--- config.mk ---
export PLATFORM = asap7
export DESIGN_NAME = bcd_serial_subtractor
export DESIGN_NICKNAME = d
export VERILOG_FILES = /design/src/rtl/bcd_serial_subtractor.sv
export SDC_FILE = /design/constraint.sdc
export NUM_CORES = 1
export LEC_CHECK = 0
export BUFFER_PORTS_ARGS = -buffer_cell BUFx4_ASAP7_75t_R
export CAP_MARGIN = 20
export CORE_MARGIN = 1
export CORE_UTILIZATION = 46
export CORNER = BC
export CTS_CLUSTER_SIZE = 24
export DETAILED_ROUTE_END_ITERATION = 8
export GPL_TIMING_DRIVEN = 0
export HOLD_SLACK_MARGIN = 8.0
export MAX_ROUTING_LAYER = M5
export PLACE_DENSITY = 0.7
export SYNTH_ARGS = -nofsm -noshare
export SYNTH_HDL_FRONTEND = slang
export SYNTH_SLANG_ARGS = --single-unit
--- constraint.sdc ---
# times in ps, capacitances in fF
create_clock -name clk -period 279 [get_ports clk]
set_input_delay 41.85 -clock clk [delete_from_list [all_inputs] [get_ports clk]]
set_output_delay 41.85 -clock clk [all_outputs]
set_load 2 [all_outputs]
--- src/rtl/bcd_serial_subtractor.sv ---
// Digit-serial packed-BCD subtractor: one digit per clock, LSD first, with a
// tens-complement pass to turn a borrowed raw result into a signed magnitude.
module bcd_serial_subtractor #(
  parameter int unsigned NDIG = 4
) (
  input  logic              clk,
  input  logic              rst,
  input  logic              start,
  input  logic [4*NDIG-1:0] a,
  input  logic [4*NDIG-1:0] b,
  output logic              busy,
  output logic              done,
  output logic [4*NDIG-1:0] diff,
  output logic              neg,
  output logic              err
);

  localparam int unsigned W  = 4 * NDIG;
  localparam int unsigned IW = (NDIG > 1) ? $clog2(NDIG) : 1;

  typedef enum logic [1:0] {IDLE, SUB, COMP, DONE} state_t;

  state_t          state, state_nx;
  logic [W-1:0]    a_sh, b_sh, r;
  logic            borrow;
  logic [IW-1:0]   idx;

  logic [3:0]      m_dig, s_dig, d_dig;
  logic [4:0]      t;
  logic            b_out;
  logic            last;
  logic            ops_ok;
  logic [W+3:0]    r_ins;

  function automatic logic bcd_ok(input logic [W-1:0] v);
    logic ok;
    ok = 1'b1;
    for (int unsigned i = 0; i < NDIG; i++)
      if (v[4*i +: 4] > 4'd9) ok = 1'b0;
    return ok;
  endfunction

  assign ops_ok = bcd_ok(a) && bcd_ok(b);
  assign last   = (idx == IW'(NDIG - 1));

  // Shared digit cell: SUB uses the shifted operands, COMP computes 0 - r_i.
  always_comb begin
    m_dig = '0;
    s_dig = r[3:0];
    if (state == SUB) begin
      m_dig = a_sh[3:0];
      s_dig = b_sh[3:0];
    end
    t     = {1'b0, m_dig} - {1'b0, s_dig} - {4'b0000, borrow};
    b_out = t[4];
    d_dig = t[4] ? (t[3:0] + 4'd10) : t[3:0];
    r_ins = {d_dig, r};
  end

  always_comb begin
    state_nx = state;
    case (state)
      IDLE:    if (start) state_nx = ops_ok ? SUB : DONE;
      SUB:     if (last) state_nx = b_out ? COMP : DONE;
      COMP:    if (last) state_nx = DONE;
      DONE:    state_nx = IDLE;
      default: state_nx = IDLE;
    endcase
  end

  always_ff @(posedge clk or posedge rst) begin
    if (rst) state <= IDLE;
    else     state <= state_nx;
  end

  always_ff @(posedge clk or posedge rst) begin
    if (rst) begin
      a_sh   <= '0;
      b_sh   <= '0;
      r      <= '0;
      borrow <= 1'b0;
      idx    <= '0;
      busy   <= 1'b0;
      done   <= 1'b0;
      diff   <= '0;
      neg    <= 1'b0;
      err    <= 1'b0;
    end else begin
      busy <= (state_nx != IDLE);
      done <= (state_nx == DONE);
      case (state)
        IDLE: begin
          if (start) begin
            a_sh   <= a;
            b_sh   <= b;
            r      <= '0;
            borrow <= 1'b0;
            idx    <= '0;
            diff   <= '0;
            neg    <= 1'b0;
            err    <= !ops_ok;
          end
        end
        SUB: begin
          a_sh <= a_sh >> 4;
          b_sh <= b_sh >> 4;
          r    <= r_ins[W+3:4];
          idx  <= last ? '0 : idx + IW'(1);
          // Final borrow selects the complement pass; it restarts with no borrow.
          borrow <= last ? 1'b0 : b_out;
          if (last && !b_out) begin
            diff <= r_ins[W+3:4];
            neg  <= 1'b0;
          end
        end
        COMP: begin
          r      <= r_ins[W+3:4];
          idx    <= last ? '0 : idx + IW'(1);
          borrow <= last ? 1'b0 : b_out;
          if (last) begin
            diff <= r_ins[W+3:4];
            neg  <= 1'b1;
          end
        end
        default: ;
      endcase
    end
  end

endmodule

==> results of run 1 <==
[stage by stage]
step / utilization (%) / instance area, um2 / worst slack (ps)
2_1_floorplan: - / 58.8 / -14.6
3_3_place_gp: 56.6 / 66.7 / -37.4
3_5_place_dp: 56.9 / 67.0 / -39.2
4_1_cts: 59.5 / 70.1 / -1.27
5_1_grt: 60.0 / 70.6 / -3.96
6_report: 60.0 / 70.6 / 3.27
[path summary, 6_finish.rpt]
| kind | from | to | slack (ps) | cells after the start |
|---|---|---|---|---|
| worst min-delay path | a[12] | a_sh[12] | 14 | 2 |
| worst max-delay path | state[0] | diff[13] | 3 | 12 |
| worst max register to register | state[0] | diff[13] | 3 | 12 |
| worst min register to register | b_sh[9] | b_sh[9] | 39 | 1 |
| max in group asynchronous | rst | r[7] | 191 | 3 |
| min in group asynchronous | rst | a_sh[0] | 23 | 2 |
[synth_stat cells, drive strengths merged]
cell type | number | area, um2
XOR2 | 2 | 0.321
AND5 | 1 | 0.117
OR3 | 4 | 0.350
OR5 | 1 | 0.117
OA21 | 15 | 1.53
INV | 54 | 2.43
NAND2 | 32 | 2.80
OAI22 | 1 | 0.146
TIEHI | 1 | 0.0437
AOI221 | 1 | 0.204
AND3 | 4 | 0.350
AO31 | 2 | 0.467
AO22 | 3 | 0.394
FA | 2 | 0.408
OR2 | 2 | 0.175
DFFASRHQN | 73 | 27.7
BUF | 22 | 1.90
AO21 | 42 | 3.76
AO32 | 13 | 1.52
AOI21 | 24 | 2.80
XNOR2 | 3 | 0.481
NOR2 | 8 | 0.700
AND2 | 33 | 2.89
OAI21 | 1 | 0.117
OR4 | 5 | 0.510
OA211 | 25 | 2.92
AND4 | 2 | 0.204
[cell families after synthesis]
group	Yosys count
DFF	73
other	1
buffers and inverters	76
xor gates and xnor gates	5
and+or+nand+nor	92
AOI/OAI and AO/OA	127
adders and majority gates	2
[cell usage in the layout, fill, tap and decap left out, types with 2 or more instances in the layout]
cell type	n
DFFASRHQNx1	73
TIEHIx1	73
BUFx4	63
INVx1	49
AO21x1	36
AND2x2	33
NAND2x1	31
OA211x2	25
AOI21x1	24
BUFx3	19
OA21x2	15
BUFx2	14
AO32x1	13
AO21x2	6
BUFx6f	5
OR4x1	5
NOR2x1	5
AND3x1	4
OR3x1	4
INVx2	3
AO22x1	3
XNOR2x2	3
NOR2x2	3
INVx3	2
AO31x2	2
XOR2x2	2
OR2x2	2
AND4x1	2
FAx1	2
BUFx8	2
BUFx12	2
[report_power, final]
| part | internal [mW] | switching (mW) | leakage (nW) |
|---|---|---|---|
| clock | 0.163 | 0.131 | 1.54 |
| combinational | 0.857 | 0.804 | 25.2 |
| sequential | 0.633 | 0.114 | 8.24 |
| total | 1.65 | 1.05 | 35.0 |
[cell type report]
class                      count  area (um2)  share of cell area [%]
tap                           80        2.33                    3.30
buffer                        19        1.88                    2.66
inverter                      54        2.51                    3.55
clock inverter                 1      0.0729                   0.103
tie                           73        3.19                    4.52
multi-input combinational    226        23.5                    33.3
sequential                    73        27.7                    39.2
clock buffer                  14        1.81                    2.56
timing repair buffer          75        7.67                    10.9
[state kept, by name, indices dropped and copies added (netlist names)]
name and count:
done 1, neg 1, idx 2, busy 1, state 2, r 16
b_sh 16, borrow 1, a_sh 16, diff 16, err 1
[per-layer routing]
layer	part of all wire, %	global-route usage (%)
M2	37	18.2
M3	52	17.1
M4	8.5	2.32
M5	2.4	2.22
M6	0	-
M7	0	-
[timing repair]
action,CTS,global route
setup buffers,12,6
resized for setup,6,7
gates cloned,1,1
endpoints found under the setup margin,23,17
hold buffers,0,0
pin swaps,6,10
==> results.ini, run 1 <==
[outcome]
status = complete, no violations

[drt]
avgViaCountPerCell = 6.30
m4_length_um = 90
drtPass1Iterations = 4
route.m3.wl_um = 549
avgRoutedWirePerCell_um = 1.72
drc_errors = 0
routed_wl_um = 1060
wl_m2_um = 392
drtIter0Drc = 124
vias = 3876
ant_nets = 0

[worst_setup_path]
max_stage_delay_ps = 47
cp-start-kind = flop
cp.arrival_ps = 309
critical-path-slowest-cell = DFFASRHQNx1
crit_path_end_kind = flop
crit_family = compound AO/OA/AOI/OAI gates
path_buf_inv = 4
required_ps = 312
path_class = flop to flop
crit_fanout = 7
crit_chain = INVx2, BUFx6f, AND3x1, AO21x1, FAx1, FAx1, AO32x1, AO32x1, BUFx6f, BUFx12f, NOR2x2, AO31x2

[synthesis]
yosys.area_share.simple_pct = 14.8
synthXorXnorAreaFrac_pct = 1.45
ys_ff_latch = 73
synth.avg_cell_area_um2 = 0.147
synth_comb_area_leader = compound AO/OA/AOI/OAI gates
yosysSeqAreaShare_pct = 50.0
yosysUniqueCellTypes = 33
synth-compound-area-share_pct = 25.0
synth_warnings = 1
synthAdderAreaFrac_pct = 0.738
netlist_area_um2 = 55.3
postSynthCellCount = 376

[run]
maxCapViolCount = 0

[timing]
worst_slew_pin_slew_ps = 135
hold_violations = 0
fmax_mhz = 3630
hold_slack_ps = 14.1
skew_ps = 2.67
period_minus_slack_ps = 276
max_slew_margin_pct = 57.9
period_share_pct = 98.8
drv_slew = 0
tns_ps = 0
setup_viol = 0
rsz0062_at_grt = yes

[clock_network]
cts_buffer_depth = 2
cts_root_buf = BUFx4
cts_buffers = 9
clkTransAtPathRegs_ps = 17
clkSinkCount = 73
cts.htree.levels = 3
clk_latency_ps = 46
tritoncts = built

[die]
row_count = 40
coreArea_um2 = 118
die_area_um2 = 168
initial_core_util_pct = 47.0
die_h_um = 13.0
io_pins = 55
dieWidth_um = 13.0

[global_route]
grt_overflow = 0
grt_max_degree = 40
grt_pass1_vias = 3778
grt_use_total_pct = 10.6
grt_pass1_wl_um = 1770

[cells_and_area]
fillers = 618
diodes = 0
instances_no_fill = 615
nets = 568
syn_to_final_growth_pct = 27.7
final_layout_size_suffix_gt1_share_pct = 38.5

[power]
irDropWorstVdd_mv = 17.9
p_total_mw = 2.70
leakagePower_nw = 35.0
power.density_mw_per_mm2 = 38200

[placement]
gp_congestion = 0.602
dp.final_hpwl_um = 800
dp.cells = 583
portBuffers = 54

[worst_hold_path]
hold_class = primary input to flop

No activity file was read; power rests on OpenSTA's default activity.
==> inputs of run 2 (changes only) <==
--- a/config.mk
+++ b/config.mk
@@ -15,7 +15,7 @@
 export GPL_TIMING_DRIVEN = 0
 export HOLD_SLACK_MARGIN = 8.0
 export MAX_ROUTING_LAYER = M5
-export PLACE_DENSITY = 0.7
+export PLACE_DENSITY = 0.67
 export SYNTH_ARGS = -nofsm -noshare
 export SYNTH_HDL_FRONTEND = slang
 export SYNTH_SLANG_ARGS = --single-unit
==> constraint.sdc (replaced) <==
# times in ps, capacitances in fF
create_clock -name clk -period 327 [get_ports clk]
set_input_delay 49.05 -clock clk [delete_from_list [all_inputs] [get_ports clk]]
set_output_delay 49.05 -clock clk [all_outputs]
set_load 2 [all_outputs]
==> results.ini, run 2 (synthesis results as in run 1) <==
[outcome]
status = complete, no violations

[timing]
fmax_mhz = 3190  ; -12%
period_share_pct = 95.8  ; -3.0 points
rsz0062_at_grt = no
skew_ps = 2.80  ; +0.135 ps
hold_violations = 0  ; unchanged
max_slew_margin_pct = 65.6  ; +7.7 points
setup_viol = 0  ; unchanged
drv_slew = 0  ; unchanged
period_minus_slack_ps = 313  ; +37.7 ps
hold_slack_ps = 21.2  ; +7.06 ps
worst_slew_pin_slew_ps = 110  ; -24.6 ps

[power]
p_total_mw = 2.25  ; -17%
power.density_mw_per_mm2 = 32400  ; -15%
irDropWorstVdd_mv = 13.1  ; -27%
leakagePower_nw = 33.5  ; -4.2%

[worst_setup_path]
critical-path-slowest-cell = DFFASRHQNx1
rr_startpoint = state[0]
required_ps = 360  ; +48 ps
crit_chain = INVx2, NAND2x1, BUFx6f, AO21x1, FAx1, FAx1, AO32x1, AO32x1, BUFx6f, INVx3, BUFx3, AO21x2
path_class = flop to flop
r2r_end = diff[12]
crit_path_end_kind = flop
cp-start-kind = flop
max_stage_delay_ps = 50  ; +3 ps
crit_fanout = 10  ; +3
r2r_slack_ps = 14  ; +10 ps
path_buf_inv = 5  ; +1
r2r_cells = 12  ; unchanged
crit_family = compound AO/OA/AOI/OAI gates
cp.arrival_ps = 347  ; +38 ps

[drt]
avgRoutedWirePerCell_um = 1.75  ; +2.1%
ant_nets = 0  ; unchanged
drtPass1Iterations = 4  ; unchanged
drc_errors = 0  ; unchanged
avgViaCountPerCell = 6.43  ; +2.0%
vias = 3883  ; +0.18%
drtIter0Drc = 83  ; -33%
wl_m2_um = 437  ; +11%
routed_wl_um = 1060  ; +0.28%
m4_length_um = 66  ; -27%
route.m3.wl_um = 524  ; -4.6%

[die]
coreArea_um2 = 118  ; unchanged
die_h_um = 13.0  ; unchanged
initial_core_util_pct = 47.0  ; unchanged
row_count = 40  ; unchanged
io_pins = 55  ; unchanged
die_area_um2 = 168  ; unchanged
dieWidth_um = 13.0  ; unchanged

[cells_and_area]
instances_no_fill = 604  ; -1.8%
fillers = 637  ; +3.1%
syn_to_final_growth_pct = 25.3
multi_input_area_um2 = 23.3  ; -0.99%
final_layout_size_suffix_gt1_share_pct = 36.3  ; -2.2 points
fin_util_pct = 58.8  ; -1.1 points
regArea_um2 = 27.7  ; unchanged
nets = 556  ; -2.1%
layout_common_cells = 73 x DFFASRHQNx1, 73 x TIEHIx1, 63 x BUFx4
design_area_um2 = 69.3  ; -1.9%
diodes = 0  ; unchanged

[placement]
dp.final_hpwl_um = 819  ; +2.3%
dp.cells = 583  ; unchanged
gp_congestion = 0.568  ; -5.6%
place_area_um2 = 66.6  ; -0.57%
portBuffers = 54  ; unchanged

[worst_hold_path]
min_from = a[12]
min_path_cells = 2  ; unchanged
holdPathEnd = a_sh[12]
hold_class = primary input to flop

[clock_network]
clkSinkCount = 73  ; unchanged
cts_buffer_depth = 2  ; unchanged
clkTransAtPathRegs_ps = 18  ; about the same
cts_buffers = 9  ; unchanged
cts_root_buf = BUFx4
clk_latency_ps = 47  ; about the same
cts.htree.levels = 3  ; unchanged
tritoncts = built
cts_hold_buf = 0  ; unchanged

[global_route]
grt_use_total_pct = 10.7  ; +0.037 points
grt_overflow = 0  ; unchanged
grt_pass1_wl_um = 1760  ; -0.17%
grt_max_degree = 44  ; +10%
grt_pass1_vias = 3739  ; -1.0%

[run]
maxCapViolCount = 0  ; unchanged

## run 2: cell count changes in the layout (fill, tap and decap cells not counted), sizes merged
cell,delta
INV,+1
BUF,-12
## run 2: worst max-delay path by stage
stage | from | end | slack (ps) | cells after the start
after global routing | state[0] | diff[12] | 4 | 12
after global placement | state[1] | diff[10] | -11 | 11
after detailed placement | state[1] | diff[12] | -12 | 11
final | state[0] | diff[12] | 14 | 12
after CTS | state[0] | r[15] | 4 | 11
after floorplan | state[1] | r[15] | 14 | 10
## run 2: layer usage
layer	track usage, %	share of wire (%)	vias to the layer above
M4	1.84	6.2	38
M7	-	0	-
M3	16.0	49	181
M1	-	-	1477
M2	19.6	41	2187
M5	2.84	2.9	0
M6	-	0	0
## run 2: worst register-to-register path: stages (launching register included)
cell and delay (ps):
DFFASRHQNx1 50, INVx2 12, NAND2x1 21, BUFx6f 24, AO21x1 21, FAx1 26
FAx1 21, AO32x1 28, AO32x1 26, BUFx6f 17, INVx3 14, BUFx3 21
AO21x2 20
## run 2: layout make-up
cell class	instances	share of cell area [%]
Sequential cell	73	39.9
Multi-Input combinational cell	226	33.6
Timing Repair Buffer	60	9.05
Tie cell	73	4.61
Inverter	54	3.53
Tap cell	80	3.37
Clock buffer	14	2.84
Buffer	22	2.84
Clock inverter	2	0.252
## run 2: metrics by stage
step	setup slack (ps)	setup TNS (ps)
after global routing	3.93	0
after global placement	-10.9	-122
after floorplan	13.9	0
after CTS	3.69	0
after detailed placement	-11.5	-129
final	13.6	0
## run 2: what timing repair did
action / CTS / global route
endpoints found under the setup margin: 14 / 12
resized for setup: 0 / 2
pin swaps: 1 / 1
setup buffers: 3 / 2
## run 2: power breakdown
part | leakage (nW) | switching, mW | internal (mW) | total [mW]
Sequential | 8.24 | 0.0965 | 0.539 | 0.636
Clock | 1.80 | 0.121 | 0.158 | 0.279
Combinational | 23.5 | 0.656 | 0.676 | 1.33
==> inputs of run 3 (changes only) <==
--- a/config.mk
+++ b/config.mk
@@ -15,7 +15,7 @@
 export GPL_TIMING_DRIVEN = 0
 export HOLD_SLACK_MARGIN = 8.0
 export MAX_ROUTING_LAYER = M5
-export PLACE_DENSITY = 0.67
+export PLACE_DENSITY = 0.68
 export SYNTH_ARGS = -nofsm -noshare
 export SYNTH_HDL_FRONTEND = slang
 export SYNTH_SLANG_ARGS = --single-unit
==> results.ini, run 3 (synthesis results as in run 1) <==
[cells_and_area]
layout_common_cells = 73 x DFFASRHQNx1, 73 x TIEHIx1, 63 x BUFx4
regArea_um2 = 27.7  ; unchanged
fillers = 655  ; +2.8%
fin_util_pct = 58.5  ; -0.35 points
diodes = 0  ; unchanged
final_layout_size_suffix_gt1_share_pct = 36.3  ; unchanged
syn_to_final_growth_pct = 24.5
multi_input_area_um2 = 23.3  ; unchanged
nets = 556  ; unchanged
instances_no_fill = 604  ; unchanged

[worst_setup_path]
rr_startpoint = state[0]
path_buf_inv = 5  ; unchanged
r2r_slack_ps = 13  ; about the same
path_depth = 12  ; unchanged
cp-start-kind = flop
max_stage_delay_ps = 51  ; about the same
r2r_cells = 12  ; unchanged
critical-path-slowest-cell = DFFASRHQNx1
crit_chain = INVx2, NAND2x1, BUFx3, AO21x1, FAx1, FAx1, AO32x1, AO32x1, BUFx6f, INVx3, BUFx3, AO21x2
crit_path_end_kind = flop
cp.arrival_ps = 349  ; +2 ps
path_class = flop to flop
r2r_end = diff[10]
crit_family = compound AO/OA/AOI/OAI gates
crit_fanout = 10  ; unchanged
required_ps = 362  ; about the same
crit_start = state[0]

[timing]
skew_ps = 3.22  ; +0.419 ps
fmax_mhz = 3180  ; -0.32%
period_minus_slack_ps = 314  ; +1.01 ps
hold_violations = 0  ; unchanged
hold_slack_ps = 20.3  ; -0.892 ps
max_slew_margin_pct = 62.5  ; -3.1 points
setup_slack_ps = 12.6  ; -1.01 ps
rsz0062_at_grt = no
period_share_pct = 96.1  ; +0.31 points
setup_viol = 0  ; unchanged
drv_slew = 0  ; unchanged
worst_slew_pin_slew_ps = 120  ; +9.98 ps

[drt]
avgRoutedWirePerCell_um = 1.75  ; -0.19%
vias = 3919  ; +0.93%
drc_errors = 0  ; unchanged
ant_nets = 0  ; unchanged
avgViaCountPerCell = 6.49  ; +0.93%
drtIter0Drc = 108  ; +30%
routed_wl_um = 1060  ; -0.19%
drtPass1Iterations = 4  ; unchanged

[die]
dieWidth_um = 13.0  ; unchanged
die_area_um2 = 168  ; unchanged
row_count = 40  ; unchanged
initial_core_util_pct = 47.0  ; unchanged
die_h_um = 13.0  ; unchanged
io_pins = 55  ; unchanged
coreArea_um2 = 118  ; unchanged

[placement]
dp.cells = 583  ; unchanged
place_ws_ps = -10.3  ; +1.20 ps
gp_congestion = 0.577  ; +1.6%
dp.final_hpwl_um = 814  ; -0.54%
portBuffers = 54  ; unchanged

[global_route]
grt_pass1_wl_um = 1760  ; -0.45%
grt_overflow = 0  ; unchanged
grt_max_degree = 43  ; -2.3%
grt_pass1_vias = 3741  ; +0.053%
grt_use_total_pct = 10.7  ; +0.024 points

[power]
swShare_pct = 39.7  ; +0.84 points
irDropWorstVdd_mv = 14.8  ; +13%
pwr-share-clk_pct = 11.0  ; -1.4 points
power.density_mw_per_mm2 = 32100  ; -1.1%
comb_power_share_pct = 60.2  ; +0.9 points
switching_power_mw = 0.877  ; +0.49%
leakagePower_nw = 33.1  ; -1.3%
seqPwrFrac_pct = 28.8  ; +0.5 points
p_total_mw = 2.21  ; -1.7%
cellInternalPower_mw = 1.33  ; -3.0%

[clock_network]
cts.htree.levels = 3  ; unchanged
clkSinkCount = 73  ; unchanged
cts_buffer_depth = 2  ; unchanged
cts_root_buf = BUFx4
clk_latency_ps = 47  ; about the same
cts_buffers = 9  ; unchanged
tritoncts = built
clkTransAtPathRegs_ps = 18  ; about the same
cts_hold_buf = 0  ; unchanged

[worst_hold_path]
holdPathEnd = a_sh[12]
min_path_cells = 2  ; unchanged
min_from = a[12]
hold_class = primary input to flop

[outcome]
status = complete, no violations

[run]
maxCapViolCount = 0  ; unchanged

## run 3: cell types whose count changed in the layout (fill, tap and decap cells not counted)
cell | before | now
BUFx3 | 7 | 8
BUFx8 | 2 | 0
BUFx12 | 3 | 2
BUFx6f | 2 | 1
BUFx2 | 17 | 19
INVx4 | 0 | 1
## run 3: worst max path at each step
stage,endpoint
6_report,diff[10]
2_1_floorplan,r[15]
3_3_place_gp,diff[10]
4_1_cts,r[15]
3_5_place_dp,diff[12]
5_1_grt,diff[10]
## run 3: area by class of cell
class | count | share of cell area [%]
inverter | 54 | 3.56
clock inverter | 3 | 0.381
timing repair buffer | 60 | 9.10
clock buffer | 13 | 2.22
tap | 80 | 3.39
multi-input combinational | 226 | 33.8
tie | 73 | 4.63
buffer | 22 | 2.77
sequential | 73 | 40.2
## run 3: power by group through the flow
| stage | Clock (mW) | Combinational, mW | Sequential (mW) |
|---|---|---|---|
| floorplan | 0 | 1.10 | 0.636 |
| global placement | 0 | 1.26 | 0.649 |
| detailed placement | 0 | 1.28 | 0.649 |
| CTS | 0.246 | 1.30 | 0.637 |
| global route | 0.258 | 1.39 | 0.646 |
| finish | 0.243 | 1.33 | 0.636 |
## run 3: routing by layer
layer / up-vias / GRT usage, % / wire [um]
M7: - / - / 0
M6: 0 / - / 0
M5: 0 / 2.22 / 26
M4: 29 / 2.51 / 74
M3: 203 / 16.5 / 541
M2: 2210 / 18.9 / 415
M1: 1477 / - / -
## run 3: through the flow
step	setup TNS [ps]	area [um2]
after floorplan	0	58.5
after global placement	-118	66.3
after detailed placement	-115	66.6
after CTS	0	68.7
after global routing	0	68.9
final	0	68.9
## run 3: worst reg2reg max path, stage delays in order, from the launching register on
cell         delay [ps]
DFFASRHQNx1          51
INVx2                12
NAND2x1              20
BUFx3                28
AO21x1               22
FAx1                 25
FAx1                 21
AO32x1               28
AO32x1               26
BUFx6f               17
INVx3                12
BUFx3                21
AO21x2               20
## run 3: what timing repair did
item	CTS	global route
resized for setup	0	1
setup buffers	3	2
setup endpoints to repair	14	12
pin swaps	1	1
